$ cat config.mk
export PLATFORM = ihp-sg13g2
export DESIGN_NAME = uart_mmio
export DESIGN_NICKNAME = d
export VERILOG_FILES = /design/src/rtl/uart_mmio_pkg.sv /design/src/rtl/uart_rx_deser.sv /design/src/rtl/uart_mmio.sv
export SDC_FILE = /design/constraint.sdc
export NUM_CORES = 1
export LEC_CHECK = 0
export BUFFER_PORTS_ARGS = -buffer_cell sg13g2_buf_2
export CORE_MARGIN = 17
export CORE_UTILIZATION = 55
export DETAILED_ROUTE_END_ITERATION = 10
export PLACE_DENSITY = 0.79
export SLEW_MARGIN = 20
export SYNTH_ARGS = -nofsm -noshare
export SYNTH_HDL_FRONTEND = slang
export SYNTH_SLANG_ARGS = --single-unit
export TNS_END_PERCENT = 10
$ cat constraint.sdc
create_clock -name clk -period 1.8 [get_ports clk]
set_input_delay 0.09 -clock clk [delete_from_list [all_inputs] [get_ports clk]]
set_output_delay 0.09 -clock clk [all_outputs]
set_load 0.01 [all_outputs]
$ cat src/rtl/uart_mmio_pkg.sv
// Shared definitions for the memory-mapped UART: register word indices,
// STATUS bit positions, FSM state types and the sticky-flag update helper.
package uart_mmio_pkg;

  localparam int REG_TXDATA  = 0;
  localparam int REG_RXDATA  = 1;
  localparam int REG_STATUS  = 2;
  localparam int REG_DIVISOR = 3;

  localparam int ST_RX_VALID  = 0;
  localparam int ST_TX_FULL   = 1;
  localparam int ST_TX_BUSY   = 2;
  localparam int ST_RX_OVERRUN = 3;
  localparam int ST_RX_FRAME  = 4;
  localparam int ST_TX_DROP   = 5;

  typedef enum logic [1:0] {
    TX_IDLE  = 2'd0,
    TX_START = 2'd1,
    TX_DATA  = 2'd2,
    TX_STOP  = 2'd3
  } tx_state_t;

  typedef enum logic [1:0] {
    RX_IDLE  = 2'd0,
    RX_START = 2'd1,
    RX_DATA  = 2'd2,
    RX_STOP  = 2'd3
  } rx_state_t;

  // Write-1-to-clear flag where a same-cycle set beats the clear.
  function automatic logic sticky_next(input logic cur, input logic set, input logic clr);
    return set | (cur & ~clr);
  endfunction

endpackage

$ cat src/rtl/uart_rx_deser.sv
// 8N1 receive deserialiser: input synchroniser, start-bit qualification,
// mid-bit sampling and single-cycle byte/frame-error pulses.
module uart_rx_deser
  import uart_mmio_pkg::*;
(
  input  logic        clk,
  input  logic        reset_n,
  input  logic        rx,
  input  logic [15:0] divisor,
  output logic [7:0]  data,
  output logic        done,
  output logic        frame_err
);

  logic        sync1;
  logic        line;
  logic        line_prev;
  logic        fall;
  rx_state_t   state;
  logic [15:0] cnt;
  logic [15:0] div;
  logic [2:0]  bit_idx;
  logic [7:0]  shift;
  logic [15:0] half;
  logic        bit_end;

  assign fall    = line_prev & ~line;
  assign half    = {1'b0, div[15:1]};
  assign bit_end = (cnt == div - 16'd1);
  assign data    = shift;

  // Two-flop synchroniser plus one delayed copy for falling-edge detection.
  always_ff @(posedge clk or negedge reset_n) begin
    if (!reset_n) begin
      sync1     <= 1'b1;
      line      <= 1'b1;
      line_prev <= 1'b1;
    end else begin
      sync1     <= rx;
      line      <= sync1;
      line_prev <= line;
    end
  end

  // Receive FSM; the divisor is captured when a start edge is seen.
  always_ff @(posedge clk or negedge reset_n) begin
    if (!reset_n) begin
      state     <= RX_IDLE;
      cnt       <= 16'd0;
      div       <= 16'd0;
      bit_idx   <= 3'd0;
      shift     <= 8'd0;
      done      <= 1'b0;
      frame_err <= 1'b0;
    end else begin
      done      <= 1'b0;
      frame_err <= 1'b0;
      case (state)
        RX_IDLE: begin
          if (fall) begin
            state <= RX_START;
            cnt   <= 16'd0;
            div   <= divisor;
          end
        end
        RX_START: begin
          if (cnt == half - 16'd1) begin
            cnt     <= 16'd0;
            bit_idx <= 3'd0;
            state   <= line ? RX_IDLE : RX_DATA;
          end else begin
            cnt <= cnt + 16'd1;
          end
        end
        RX_DATA: begin
          if (bit_end) begin
            cnt   <= 16'd0;
            shift <= {line, shift[7:1]};
            if (bit_idx == 3'd7) begin
              state <= RX_STOP;
            end else begin
              bit_idx <= bit_idx + 3'd1;
            end
          end else begin
            cnt <= cnt + 16'd1;
          end
        end
        RX_STOP: begin
          if (bit_end) begin
            done      <= line;
            frame_err <= ~line;
            state     <= RX_IDLE;
          end else begin
            cnt <= cnt + 16'd1;
          end
        end
        default: begin
          state <= RX_IDLE;
          cnt   <= 16'd0;
        end
      endcase
    end
  end

endmodule

$ cat src/rtl/uart_mmio.sv
// Memory-mapped 8N1 UART: register file, TX holding register and TX FSM,
// with the receiver in uart_rx_deser. Read data appears one cycle after read_enable.
module uart_mmio
  import uart_mmio_pkg::*;
#(
  parameter int ADDR_WIDTH   = 2,
  parameter int CLKS_PER_BIT = 234,
  parameter int MIN_DIVISOR  = 4
) (
  input  logic                  clk,
  input  logic                  reset_n,
  input  logic                  write_enable,
  input  logic                  read_enable,
  input  logic [ADDR_WIDTH-1:0] address,
  input  logic [31:0]           data_in,
  output logic [31:0]           data_out,
  output logic                  uart_tx,
  input  logic                  uart_rx
);

  logic        sel_tx, sel_rx, sel_st, sel_div;
  logic        wr_tx, wr_st, wr_div, pop;
  logic [7:0]  tx_hold;
  logic        tx_full, tx_busy, tx_drop;
  logic        rx_valid, rx_overrun, rx_frame_err;
  logic [7:0]  rx_byte;
  logic [15:0] divisor;
  logic [31:0] status;
  logic [31:0] rd_mux;
  logic [7:0]  rx_data;
  logic        rx_done, rx_ferr;
  tx_state_t   tx_state;
  logic [15:0] tx_cnt, tx_div;
  logic [2:0]  tx_bit;
  logic [7:0]  tx_shift;
  logic        tx_last, tx_load;
  logic        unused_bits;

  assign sel_tx  = (address == ADDR_WIDTH'(REG_TXDATA));
  assign sel_rx  = (address == ADDR_WIDTH'(REG_RXDATA));
  assign sel_st  = (address == ADDR_WIDTH'(REG_STATUS));
  assign sel_div = (address == ADDR_WIDTH'(REG_DIVISOR));
  assign wr_tx   = write_enable & sel_tx;
  assign wr_st   = write_enable & sel_st;
  assign wr_div  = write_enable & sel_div;
  assign pop     = read_enable & sel_rx;
  assign unused_bits = ^data_in[31:16];

  assign status = {26'd0, tx_drop, rx_frame_err, rx_overrun, tx_busy, tx_full, rx_valid};

  // A holding byte moves to the shifter from IDLE, or straight out of STOP for gap-free frames.
  assign tx_last = (tx_cnt == tx_div - 16'd1);
  assign tx_load = tx_full & ((tx_state == TX_IDLE) | ((tx_state == TX_STOP) & tx_last));

  uart_rx_deser u_rx (
    .clk       (clk),
    .reset_n   (reset_n),
    .rx        (uart_rx),
    .divisor   (divisor),
    .data      (rx_data),
    .done      (rx_done),
    .frame_err (rx_ferr)
  );

  // Read mux over pre-write register values.
  always_comb begin
    rd_mux = 32'd0;
    if (sel_rx) begin
      rd_mux = rx_valid ? {24'd0, rx_byte} : 32'd0;
    end else if (sel_st) begin
      rd_mux = status;
    end else if (sel_div) begin
      rd_mux = {16'd0, divisor};
    end else begin
      rd_mux = 32'd0;
    end
  end

  // Register file, RX buffer and sticky flags.
  always_ff @(posedge clk or negedge reset_n) begin
    if (!reset_n) begin
      data_out     <= 32'd0;
      tx_hold      <= 8'd0;
      tx_full      <= 1'b0;
      tx_drop      <= 1'b0;
      rx_byte      <= 8'd0;
      rx_valid     <= 1'b0;
      rx_overrun   <= 1'b0;
      rx_frame_err <= 1'b0;
      divisor      <= 16'(CLKS_PER_BIT);
    end else begin
      if (read_enable) begin
        data_out <= rd_mux;
      end
      if (tx_load) begin
        tx_full <= 1'b0;
      end else if (wr_tx && !tx_full) begin
        tx_full <= 1'b1;
        tx_hold <= data_in[7:0];
      end
      tx_drop      <= sticky_next(tx_drop, wr_tx & tx_full, wr_st & data_in[ST_TX_DROP]);
      rx_frame_err <= sticky_next(rx_frame_err, rx_ferr, wr_st & data_in[ST_RX_FRAME]);
      rx_overrun   <= sticky_next(rx_overrun, rx_done & rx_valid & ~pop,
                                  wr_st & data_in[ST_RX_OVERRUN]);
      if (rx_done) begin
        rx_byte  <= rx_data;
        rx_valid <= 1'b1;
      end else if (pop) begin
        rx_valid <= 1'b0;
      end
      if (wr_div && (data_in[15:0] >= 16'(MIN_DIVISOR))) begin
        divisor <= data_in[15:0];
      end
    end
  end

  // Transmit FSM; the divisor is captured at every frame start.
  always_ff @(posedge clk or negedge reset_n) begin
    if (!reset_n) begin
      tx_state <= TX_IDLE;
      uart_tx  <= 1'b1;
      tx_busy  <= 1'b0;
      tx_cnt   <= 16'd0;
      tx_div   <= 16'(CLKS_PER_BIT);
      tx_bit   <= 3'd0;
      tx_shift <= 8'd0;
    end else begin
      case (tx_state)
        TX_IDLE: begin
          uart_tx <= ~tx_load;
          tx_busy <= tx_load;
          if (tx_load) begin
            tx_state <= TX_START;
            tx_shift <= tx_hold;
            tx_cnt   <= 16'd0;
            tx_div   <= divisor;
          end
        end
        TX_START: begin
          if (tx_last) begin
            tx_state <= TX_DATA;
            uart_tx  <= tx_shift[0];
            tx_cnt   <= 16'd0;
            tx_bit   <= 3'd0;
          end else begin
            tx_cnt <= tx_cnt + 16'd1;
          end
        end
        TX_DATA: begin
          if (tx_last) begin
            tx_cnt   <= 16'd0;
            tx_shift <= {1'b0, tx_shift[7:1]};
            if (tx_bit == 3'd7) begin
              tx_state <= TX_STOP;
              uart_tx  <= 1'b1;
            end else begin
              tx_bit  <= tx_bit + 3'd1;
              uart_tx <= tx_shift[1];
            end
          end else begin
            tx_cnt <= tx_cnt + 16'd1;
          end
        end
        TX_STOP: begin
          if (tx_last) begin
            tx_cnt <= 16'd0;
            if (tx_load) begin
              tx_state <= TX_START;
              uart_tx  <= 1'b0;
              tx_shift <= tx_hold;
              tx_div   <= divisor;
            end else begin
              tx_state <= TX_IDLE;
              tx_busy  <= 1'b0;
            end
          end else begin
            tx_cnt <= tx_cnt + 16'd1;
          end
        end
        default: begin
          tx_state <= TX_IDLE;
          uart_tx  <= 1'b1;
          tx_busy  <= 1'b0;
        end
      endcase
    end
  end

endmodule

# [Yosys cells after proc, flatten, opt, wreduce, memory -nomap -nowiden]
# Cells that the tools add are included.
[classes] n_eq_ne=29 shifts=0 n_reduce_logical=25 n_div=0 addsub=7 mul=0 n_bitwise=26 n_lt_le_gt_ge=1 n_mux=58
[op_table] cell="$mux 16" count=10
[op_table] cell="$pmux 16 s2" count=2
[op_table] cell="$pmux 16 s4" count=1
[op_table] cell="$eq 16x16->1" count=3
[op_table] cell="$add 16x1->16 const B" count=2
[op_table] cell="$mux 32" count=1
[op_table] cell="$mux 8" count=4
[op_table] cell="$sub 16x1->16 const B" count=2
[op_table] cell="$pmux 8 s3" count=1
[op_table] cell="$mux 2" count=11
[op_table] cell="$ne 2x2->1 const B" count=10
[op_table] cell="$mux 3" count=6
[op_table] cell="$and 1x1->1" count=16
[op_table] cell="$ge 16x3->1 const B" count=1
[op_table] cell="$mux 1" count=16
[op_table] cell="$pmux 2 s4" count=2
[op_table] cell="$sub 15x1->16 const B" count=1
[op_table] cell="$eq 2x2->1 const B" count=6
[op_table] cell="$pmux 3 s2" count=2
[op_table] cell="$reduce_and 4->1" count=3
[op_table] cell="$ne 2x1->1 const B" count=5
[op_table] cell="$reduce_and 2->1" count=5
[op_table] cell="$reduce_and 5->1" count=2
[op_table] cell="$reduce_bool 2->1" count=5
[op_table] cell="13 further kinds" count=29
[word_totals] ff_bits=166 ram_bits=0 mem_count=0 latchBits=0 output_inout_bits=33 mem_bits_ro=0 word_cells=172

# [Logic depth before layout (Yosys ltp)]
# Gate-level depths: netlist of the first run.
[depth] word_depth=8 depth_mapped=13

# [By module]
# Synthesis of the first run repeated with hierarchy kept, for this count alone.
[unflattened] hier_cells=1038 hier_area_um2=16882.1
[modules_own_cells] mod="uart_mmio" area_each_um2=9907.7 seq_area_each_um2=4898.9 instances=1 cells_per_inst=596
[modules_own_cells] mod="uart_rx_deser" area_each_um2=6974.4 seq_area_each_um2=2449.4 instances=1 cells_per_inst=442

# [Worst setup path before layout of the first run]
# No wires, ideal clock.
[synth_path] path_type="register to register" from="reg u_rx.div[2]" to="reg u_rx.bit_idx[1]" setup_slack_ns=-0.024 required_ns=1.662 period_less_slack_ns=1.824 n_path_buf=4 stages_incl_launch_ff=13 arrival_ns=1.686 cell_sequence="dfrbpq_1 -> buf_16 -> nor4_2 -> and3_1 -> buf_8 -> nand4_1 -> and4_1 -> a221oi_1 -> buf_8 -> and2_2 -> buf_8 -> nand2_2 -> a221oi_1"
[synth_via] elab_chain_len=4 elab_cells_between_ends=7 cone_classes="add/sub: 2; eq/ne: 4; reduce/logical: 1"
[synth_lines] item="from (decl)" line_no="uart_rx_deser.sv:21" source="logic [15:0] div;"
[synth_lines] item="from (signal assigned)" line_no="uart_rx_deser.sv:63" source="div <= divisor;"
[synth_lines] item="$sub 16x1->16 or $sub 15x1->16 (tied branches)" line_no="uart_rx_deser.sv:29, uart_rx_deser.sv:67"
[synth_lines] item="$eq 16x16->1 (on tied branches)" line_no="uart_rx_deser.sv:29, uart_rx_deser.sv:67"
[synth_lines] item="$ne 2x1->1 (no line)"
[synth_lines] item="$reduce_and 4->1 (no line) (*)"
[synth_lines] item="to (signal assigned)" line_no="uart_rx_deser.sv:82" source="bit_idx <= bit_idx + 3'd1;"
[synth_lines] item="to (decl)" line_no="uart_rx_deser.sv:22" source="logic [2:0] bit_idx;"
# Every way passes the cells marked *; elsewhere a longest branch is shown, timed or not.
# A chain may end at the register's enable or synchronous reset.

# [Final worst setup path of the first run]
[layout_path] from="reg u_rx.div[15]" to="reg u_rx.cnt[2]"
[layout_via] elab_chain_len=4 elab_cells_between_ends=9 cone_classes="add/sub: 2; eq/ne: 3; mux: 3; reduce/logical: 1"
[layout_lines] item="$sub 16x1->16 or $sub 15x1->16 (tied branches)" line_no="uart_rx_deser.sv:29, uart_rx_deser.sv:67"
[layout_lines] item="$eq 16x16->1 (on tied branches)" line_no="uart_rx_deser.sv:29, uart_rx_deser.sv:67"
[layout_lines] item="$mux 16 (tied with other cells)" line_no="uart_rx_deser.sv:76" source="if (bit_end) begin"
[layout_lines] item="$pmux 16 s4 or $reduce_and 2->1 (tied branches)"
[layout_lines] item="to (signal assigned)" line_no="uart_rx_deser.sv:72" source="cnt <= cnt + 16'd1;"
[layout_lines] item="to (signal assigned)" line_no="uart_rx_deser.sv:85" source="cnt <= cnt + 16'd1;"
[layout_lines] item="to (signal assigned)" line_no="uart_rx_deser.sv:94" source="cnt <= cnt + 16'd1;"
[layout_lines] item="to (decl)" line_no="uart_rx_deser.sv:20" source="logic [15:0] cnt;"
# Parallel ways exist; a longest one is shown, timed or not.

==> impl_metrics.csv, run 1 <==
group,metric,value,unit
status,status,"complete, but fails checks",
status,violations,"max-fanout violations, negative setup slack",
clocking,htree_levels,5,
synthesis,yosys-top-cells-area,"dfrbpq_1, mux2_1, buf_1, nor2_1, nand3_1",
die,pin_count,72,
finish,layout.filler_cells,1420,
drt,ant_nets,0,
worst_setup_path,r2r_start,"u_rx.div[15]",
timing,min_period_over_period,1.01,
worst_setup_path,cp_cell_sequence,"xnor2_1 > buf_1 > nor4_1 > nand3_1 > and4_1 > a221oi_1 > buf_2 > buf_1 > buf_1 > nand2_2 > nand3b_1 > a21oi_2",
synthesis,ys_ff_latch,150,
finish,stdcell_count,1265,
power_and_ir_drop,p_leak,759,nW
timing,drv_fanout,1,
placement,placed_area,0.0171,mm^2
timing,hold_viol_final,0,
die,fp.coreArea,0.0295,mm^2
finish,drive_gt1_frac,0.134,
drt,wire_per_inst,25.8,um
die,dieWidth,208,um
synthesis,ys.flop_type,"dfrbpq_1",
worst_setup_path,worstSetupPathType,"reg2reg",
worst_setup_path,cp_num_buf_inv,4,
drt,firstDrtPassIters,7,
clocking,clk_root_buffer_cell,"buf_8",
clocking,cts.sinks,150,
timing,whs,80.5,ps
clocking,cts.clk_slew.worst_paths,30,ps
timing,worst_pin_slew,361,ps
finish,area_growth,16.9,%
finish,nNetsFinal,1295,
placement,place.gp.congestion,0.514,
power_and_ir_drop,powerDensity,587,mW/mm^2
worst_setup_path,slowest_delay,200,ps
drt,wl,32700,um
synthesis,ys_warn_count,1,
clocking,cts_tree,"done",
synthesis,syn-instance-count,1081,
drt,viasPerCell,6.60,
die,nWellTaps,0,
drt,metal3WireLength,14500,um
synthesis,yosysSeqAreaShare,0.442,
worst_hold_path,hp-class,"in2reg",
drt,drt-metal2-wl,16900,um
grt,overflow,0,
grt,grt_use_total,0.101,
drt,metal4_length,1200,um
placement,dp.cells,1156,
synthesis,synth_top_area_frac,0.442,
clocking,clock_latency,370,ps
finish,design_area,0.0195,mm^2
worst_setup_path,required,2050,ps
timing,fmax,552,MHz
timing,setup_ws,-10.5,ps
worst_hold_path,min_from,"write_enable",
grt,grt_antenna_before_repair,0,
job,drv_cap,0,
worst_setup_path,cp_slowest_cell,"dfrbpq_2",
placement,dp_hpwl,23100,um
timing,maxSlewViolCount,0,
clocking,cts_inserted_buffers,49,
die,placementRows,45,
synthesis,avgSynthCellArea,15.4,um^2
worst_setup_path,cp.arrival,2060,ps
drt,num_vias,8346,
timing,grt_setup_unrepaired,"yes",
placement,portBuffers,39,
die,initial_core_util,0.565,
synthesis,synth_cell_type_count,36,
grt,grt_pass1_wl,52000,um
power_and_ir_drop,power.total,11.4,mW
timing,setup_viol,2,
drt,route.detailed.drc,0,
worst_setup_path,crit_family,"simple AND/OR/NAND/NOR gates",
power_and_ir_drop,vdd_drop_max,10300,uV
synthesis,yosysTopAreaCell,"dfrbpq_1",
synthesis,ys_top_cells_by_count,"dfrbpq_1, buf_1, nor2_1",
drt,drt_iter0_drc,595,
synthesis,synth_most_common_cell,"dfrbpq_1",
worst_setup_path,path_common_cell,"buf_1",
synthesis,syn_area,0.0166,mm^2
die,fp.dieH,208,um
grt,grt_max_degree,17,
clocking,clk_path_buf_depth,3,
finish,antenna_cells,0,
worst_setup_path,worst-path-max-fanout,7,
timing,relSlewSlack,0.856,
timing,fin_skew,7.81,ps
worst_setup_path,crit_path_start_kind,"flop",
die,die_area,0.0432,mm^2
worst_setup_path,crit_start,"u_rx.div[15]",
grt,grt_pass1_vias,8161,
worst_setup_path,end_kind,"flop",
timing,final.min_clock_period,1810,ps
-- repair_timing --
action / CTS / global route
setup buffers: 0 / 28
hold buffers: 21 / 0
pin swaps: 0 / 23
hold endpoints to repair: 34 / 0
gates resized for setup: 3 / 48
setup endpoints to repair: 13 / 75
-- kinds of logic (layout without fill, tap and decap cells) --
| logic type | after synthesis | in the layout | synth area share |
|---|---|---|---|
| buf+inv | 194 | 363 | 0.0913 |
| xor+xnor | 55 | 55 | 0.0480 |
| flops | 150 | 150 | 0.442 |
| mux | 56 | 56 | 0.0611 |
| compound gates | 184 | 184 | 0.113 |
| simple gates | 441 | 441 | 0.244 |
| other cells | 1 | 16 | 0.000436 |
-- layout make-up --
class                           count  area, um^2  share of cell area
Multi-Input combinational cell    736        7950               0.409
Sequential cell                   150        7360               0.378
Timing Repair Buffer              234        2090               0.107
Clock buffer                       50        1510              0.0777
Inverter                           69         376              0.0193
Tie cell                           16         116             0.00597
Clock inverter                     10        54.4             0.00280
-- per-stage QoR --
stage	setup WS, ps	TNS (ps)	util
after global routing	-105	-2640	0.660
final	-10.5	-14.0	0.660
after CTS	-15.5	-35.7	0.646
after global placement	4.56	0	0.581
after floorplan	-1.47	-1.47	-
after detailed placement	-35.2	-130	0.581
-- sequential cells by signal, summed over array words and instances, names as in the netlist, 2 cells and up --
| name | cells |
|---|---|
| data_out | 16 |
| divisor | 16 |
| tx_cnt | 16 |
| tx_div | 16 |
| u_rx.cnt | 16 |
| u_rx.div | 16 |
| rx_byte | 8 |
| tx_hold | 8 |
| tx_shift | 8 |
| u_rx.data | 8 |
| tx_bit | 3 |
| u_rx.bit_idx | 3 |
| tx_state | 2 |
| u_rx.state | 2 |
-- worst min-delay path, cell delays in order --
cell and delay [ps]:
buf_2 80, nor2b_1 110, nand3_1 80, nand2_1 50
-- layer usage --
layer / GRT usage / vias to the layer above / part of all wire
Metal1: - / 4197 / -
Metal4: 0.000308 / 4 / 0.037
Metal5: 0 / - / 0.00031
Metal3: 0.160 / 244 / 0.44
Metal2: 0.251 / 3901 / 0.52
-- power breakdown --
group	switching, mW	internal (mW)	total (mW)
Sequential	0.332	5.08	5.41
Clock	1.20	2.66	3.86
Combinational	1.19	0.972	2.16
-- final timing paths --
check                                     to  slack [ps]  depth (start not counted)
worst max register to register   u_rx.cnt[2]         -10                         12
max in group asynchronous       data_out[13]         800                          5
min in group asynchronous          tx_bit[1]         340                          2
worst min register to register     u_rx.line         190                          0
worst max-delay path             u_rx.cnt[2]         -10                         12
worst min-delay path                 tx_full          80                          4
-- placed cells by master, fill, tap and decap left out, drive strengths merged --
master and count:
buf 263, dfrbpq 150, nor2 86, inv 79
nand3 64, nand2 60, o21ai 59, mux2 56
a21oi 55, nand4 46, a22oi 41, nor3 36
xnor2 34, nand2b 28, and2 25, nor4 25
a221oi 22, xor2 21, dlygate4sd3 21, or2 17
nor2b 17, tielo 16, nand3b 15, or3 8
a21o 7, or4 6, and4 4, and3 4
Note: power is estimated with default switching activity, not from simulation.
==> inputs of run 2 (changes only) <==
Settings changed: CORE_UTILIZATION 55 to 50, PLACE_DENSITY 0.79 to 0.72.
==> impl_metrics.csv, run 2 (same netlist as run 1, synthesis figures left out) <==
group,metric,value,unit
status,status,"complete, but fails checks",
status,violations,"max-fanout violations",
worst_setup_path,r2r_slack,5,ps
finish,register_area,0.00736,mm^2
grt,grt_antenna_before_repair,0,
placement,place.gp.congestion,0.524,
worst_setup_path,ff2ff_path_depth,11,
power_and_ir_drop,p_leak,934,nW
worst_setup_path,reg2reg_to,"u_rx.bit_idx[2]",
die,fp.dieH,216,um
drt,ant_nets,0,
worst_setup_path,slowest_delay,240,ps
worst_setup_path,worst-path-max-fanout,5,
timing,fmax,557,MHz
drt,viasPerCell,6.48,
power_and_ir_drop,powerDensity,583,mW/mm^2
finish,area_growth,16.5,%
timing,worst_pin_slew,315,ps
timing,relSlewSlack,0.874,
worst_setup_path,end_kind,"flop",
die,initial_core_util,0.515,
clocking,clock_latency,370,ps
die,die_area,0.0468,mm^2
timing,hold_viol_final,0,
grt,grt_use_total,0.0891,
clocking,cts.sinks,150,
die,dieWidth,216,um
timing,drv_fanout,1,
die,placementRows,47,
clocking,cts_tree,"done",
placement,portBuffers,39,
timing,grt_setup_unrepaired,"yes",
clocking,cts_inserted_buffers,49,
timing,setup_ws,5.39,ps
power_and_ir_drop,vdd_drop_max,6450,uV
finish,layout.filler_cells,1674,
timing,min_period_over_period,0.997,
die,pin_count,72,
worst_setup_path,required,2030,ps
worst_hold_path,hp-class,"in2reg",
grt,grt_max_degree,17,
worst_setup_path,cp.arrival,2020,ps
die,fp.coreArea,0.0323,mm^2
clocking,htree_levels,5,
finish,nNetsFinal,1291,
drt,drt_iter0_drc,434,
worst_setup_path,cp_slowest_cell,"or4_1",
clocking,clk_root_buffer_cell,"buf_8",
finish,final_cell_mix,"dfrbpq_1, buf_1, nor2_1",
worst_setup_path,crit_path_start_kind,"flop",
worst_hold_path,hold_end,"divisor[5]",
finish,multi_input_area,0.00788,mm^2
worst_hold_path,min_from,"write_enable",
timing,setup_viol,0,
die,nWellTaps,0,
drt,wire_per_inst,25.3,um
placement,preCtsSetupSlack,-33.9,ps
grt,grt_pass1_wl,50900,um
worst_setup_path,worstSetupPathType,"reg2reg",
finish,antenna_cells,0,
worst_setup_path,path_common_cell,"buf_2",
drt,wl,31800,um
worst_hold_path,min_path_cells,3,
timing,fin_setup_tns,0,ps
clocking,cts.clk_slew.worst_paths,30,ps
timing,maxSlewViolCount,0,
worst_setup_path,r2r_start,"u_rx.div[1]",
grt,overflow,0,
worst_setup_path,crit_family,"simple AND/OR/NAND/NOR gates",
drt,route.detailed.drc,0,
drt,firstDrtPassIters,5,
timing,whs,28.5,ps
grt,grt_pass1_vias,8132,
placement,dp_hpwl,23400,um
timing,final.min_clock_period,1790,ps
worst_setup_path,cp_cell_sequence,"buf_2 > or4_1 > buf_1 > nor3_1 > a221oi_1 > and2_1 > or3_1 > nor4_1 > buf_2 > nand4_1 > a22oi_1",
finish,drive_gt1_frac,0.121,
job,drv_cap,0,
finish,final_common_cell,"dfrbpq_1",
clocking,clk_path_buf_depth,3,
worst_setup_path,cp_num_buf_inv,3,
drt,num_vias,8171,
timing,fin_skew,5.45,ps
run 2: layout make-up:
type | instances | share of cell area
multi-input cells | 736 | 0.406
clock buffers | 50 | 0.0780
inverters | 69 | 0.0194
clock inverters | 10 | 0.00281
tie cells | 16 | 0.00599
flip-flops and latches | 150 | 0.380
repair buffers | 230 | 0.108
run 2: worst max-delay path by stage:
stage	startpoint	end	slack [ps]	cells past startpoint
after global routing	u_rx.div[2]	u_rx.cnt[3]	-130	9
after floorplan	u_rx.div[1]	u_rx.bit_idx[1]	-1	12
after global placement	u_rx.div[2]	u_rx.cnt[1]	9	9
after CTS	u_rx.div[1]	u_rx.bit_idx[2]	-10	11
after detailed placement	u_rx.div[2]	u_rx.cnt[3]	-30	9
final	u_rx.div[1]	u_rx.bit_idx[2]	5	11
run 2: per-layer routing:
metal | vias up | share of wire | track usage | wire length [um]
Metal1 | 4187 | - | - | -
Metal2 | 3768 | 0.51 | 0.220 | 16200
Metal3 | 214 | 0.46 | 0.144 | 14600
Metal4 | 2 | 0.033 | 0.000467 | 1040
Metal5 | - | 0.00013 | 0 | 4
run 2: stage by stage:
step,utilization,area [um^2],power (mW),cells
floorplan,-,16800,6.93,1096
global placement,0.532,17200,7.30,1167
detailed placement,0.532,17200,7.37,1167
CTS,0.592,19100,11.3,1248
global route,0.600,19400,11.7,1261
finish,0.600,19400,11.3,1261
run 2: repair_timing:
item                                    CTS  global route
hold endpoints to repair                 29             1
pin swaps                                 7            19
endpoints found under the setup margin   35            76
gates resized for setup                   6            30
setup buffers                             1            12
hold buffers                             20             1
run 2: worst register-to-register path, stage by stage, from the launching register on:
cell	delay [ps]
dfrbpq_2	180
buf_2	90
or4_1	240
buf_1	100
nor3_1	100
a221oi_1	120
and2_1	100
or3_1	170
nor4_1	160
buf_2	120
nand4_1	130
a22oi_1	120
run 2: power breakdown:
group	internal [mW]	switching, mW
clock	2.66	1.19
combinational	0.942	1.13
sequential	5.08	0.304
==> inputs of run 3 (changes only) <==
Settings changed: CORE_UTILIZATION 50 to 37, PLACE_DENSITY 0.72 to default.
==> impl_metrics.csv, run 3 (same netlist as run 1, synthesis figures left out) <==
group,metric,value,unit
status,status,"complete, but fails checks",
status,violations,"max-fanout violations",
worst_setup_path,path_common_cell,"nand4_1",
timing,min_period_over_period,0.974,
die,fp.dieH,246,um
grt,overflow,0,
placement,portBuffers,39,
power_and_ir_drop,switchingPower,2.64,mW
finish,nNetsFinal,1289,
grt,grt_antenna_before_repair,0,
worst_setup_path,cp_slowest_cell,"a221oi_1",
finish,multi_input_area,0.00792,mm^2
worst_setup_path,crit_family,"simple AND/OR/NAND/NOR gates",
die,die_area,0.0605,mm^2
timing,maxSlewViolCount,0,
grt,grt_pass1_wl,52200,um
placement,place.gp.congestion,0.466,
worst_setup_path,cp_num_buf_inv,2,
drt,wl,33100,um
die,initial_core_util,0.378,
clocking,clk_root_buffer_cell,"buf_8",
die,dieWidth,246,um
worst_setup_path,cp.arrival,2000,ps
finish,design_area,0.0195,mm^2
clocking,cts.clk_slew.worst_paths,30,ps
worst_setup_path,slowest_delay,220,ps
timing,hold_viol_final,0,
clocking,cts_inserted_buffers,49,
die,pin_count,72,
finish,area_growth,16.9,%
worst_setup_path,ff2ff_path_depth,9,
placement,placed_area,0.0173,mm^2
drt,viasPerCell,6.46,
die,placementRows,55,
placement,preCtsSetupSlack,-23.7,ps
drt,drt_iter0_drc,472,
finish,final_common_cell,"dfrbpq_1",
worst_setup_path,worst-path-max-fanout,8,
timing,fin_setup_tns,0,ps
finish,stdcell_count,1259,
worst_setup_path,required,2050,ps
timing,final.min_clock_period,1750,ps
power_and_ir_drop,power.total,11.3,mW
worst_setup_path,r2r_start,"u_rx.div[2]",
power_and_ir_drop,combPwrFrac,0.186,
job,drv_cap,0,
worst_setup_path,end_kind,"flop",
worst_setup_path,crit_path_start_kind,"flop",
drt,route.detailed.drc,0,
timing,setup_ws,46.0,ps
grt,grt_max_degree,17,
timing,fmax,570,MHz
placement,dp.cells,1166,
finish,register_area,0.00736,mm^2
clocking,cts_tree,"done",
clocking,htree_levels,5,
finish,layout.filler_cells,2668,
die,nWellTaps,0,
clocking,clock_latency,370,ps
timing,fin_skew,5.76,ps
timing,relSlewSlack,0.876,
placement,dp_hpwl,24900,um
drt,firstDrtPassIters,5,
timing,setup_viol,0,
drt,num_vias,8132,
power_and_ir_drop,vdd_drop_max,10700,uV
power_and_ir_drop,powerDensity,582,mW/mm^2
grt,grt_use_total,0.0718,
finish,final_cell_mix,"dfrbpq_1, buf_1, nor2_1",
worst_setup_path,worstSetupPathType,"reg2reg",
clocking,clk_path_buf_depth,3,
worst_setup_path,crit_start,"u_rx.div[2]",
timing,worst_pin_slew,311,ps
clocking,cts.sinks,150,
power_and_ir_drop,clkPwrFrac,0.339,
drt,wire_per_inst,26.3,um
power_and_ir_drop,p_int,8.68,mW
finish,antenna_cells,0,
die,fp.coreArea,0.0440,mm^2
worst_hold_path,min_from,"address[1]",
worst_setup_path,cp_cell_sequence,"nor4_2 > buf_2 > nand4_1 > or3_1 > a221oi_1 > nand4_1 > o21ai_1 > buf_4 > a21oi_1",
finish,drive_gt1_frac,0.134,
power_and_ir_drop,sw_frac_of_total,0.233,
timing,grt_setup_unrepaired,"yes",
grt,grt_pass1_vias,8096,
power_and_ir_drop,pwr-share-seq,0.475,
power_and_ir_drop,p_leak,1640,nW
worst_setup_path,r2r_slack,50,ps
worst_hold_path,min_path_cells,3,
worst_setup_path,crit_cells,9,
drt,ant_nets,0,
timing,drv_fanout,1,
worst_hold_path,hp-class,"in2reg",
[run 3: cell types whose count changed in the layout (fill, tap and decap cells not counted), sizes merged]
| cell | change |
|---|---|
| dlygate4sd3 | -1 |
| buf | -1 |
[run 3: worst min-delay path, cell delays in order]
cell	delay [ps]
buf_2	100
a22oi_1	120
o21ai_1	70
[run 3: through the flow]
stage                      util  hold WS (ps)
after global placement    0.392           186
after detailed placement  0.392           190
final                     0.442          51.4
after global routing      0.442          36.7
after CTS                 0.436          23.5
after floorplan               -           141
[run 3: path summary, 6_finish.rpt]
path                                end
min in group asynchronous     tx_div[3]
max in group asynchronous  u_rx.div[10]
hold / removal              data_out[6]
setup / recovery            u_rx.cnt[1]
hold reg to reg               u_rx.line
setup reg to reg            u_rx.cnt[1]
[run 3: metal layers]
| layer | part of all wire | GRT usage | wire length (um) |
|---|---|---|---|
| Metal4 | 0.035 | 0 | 1170 |
| Metal5 | 0 | 0 | 0 |
| Metal3 | 0.42 | 0.109 | 14000 |
| Metal2 | 0.54 | 0.186 | 18000 |
[run 3: area by class of cell]
cell class,instances,share of cell area
clock inverters,10,0.00280
inverters,69,0.0193
flip-flops and latches,150,0.378
repair buffers,228,0.109
multi-input cells,736,0.407
clock buffers,50,0.0777
tie cells,16,0.00597
[run 3: timing repair]
item / 4_1_cts / 5_1_grt
hold endpoints to repair: 32 / 0
pin swaps: 0 / 24
hold buffers: 20 / 0
setup endpoints to repair: 2 / 76
setup buffers: 0 / 13
cloned: 0 / 0
resized for setup: 2 / 41
[run 3: power by group through the flow]
stage	Clock [mW]	Combinational (mW)	Sequential (mW)
floorplan	0	1.68	5.25
global placement	0	1.92	5.41
detailed placement	0	1.97	5.42
CTS	3.88	2.03	5.38
global route	4.04	2.33	5.43
finish	3.84	2.10	5.38
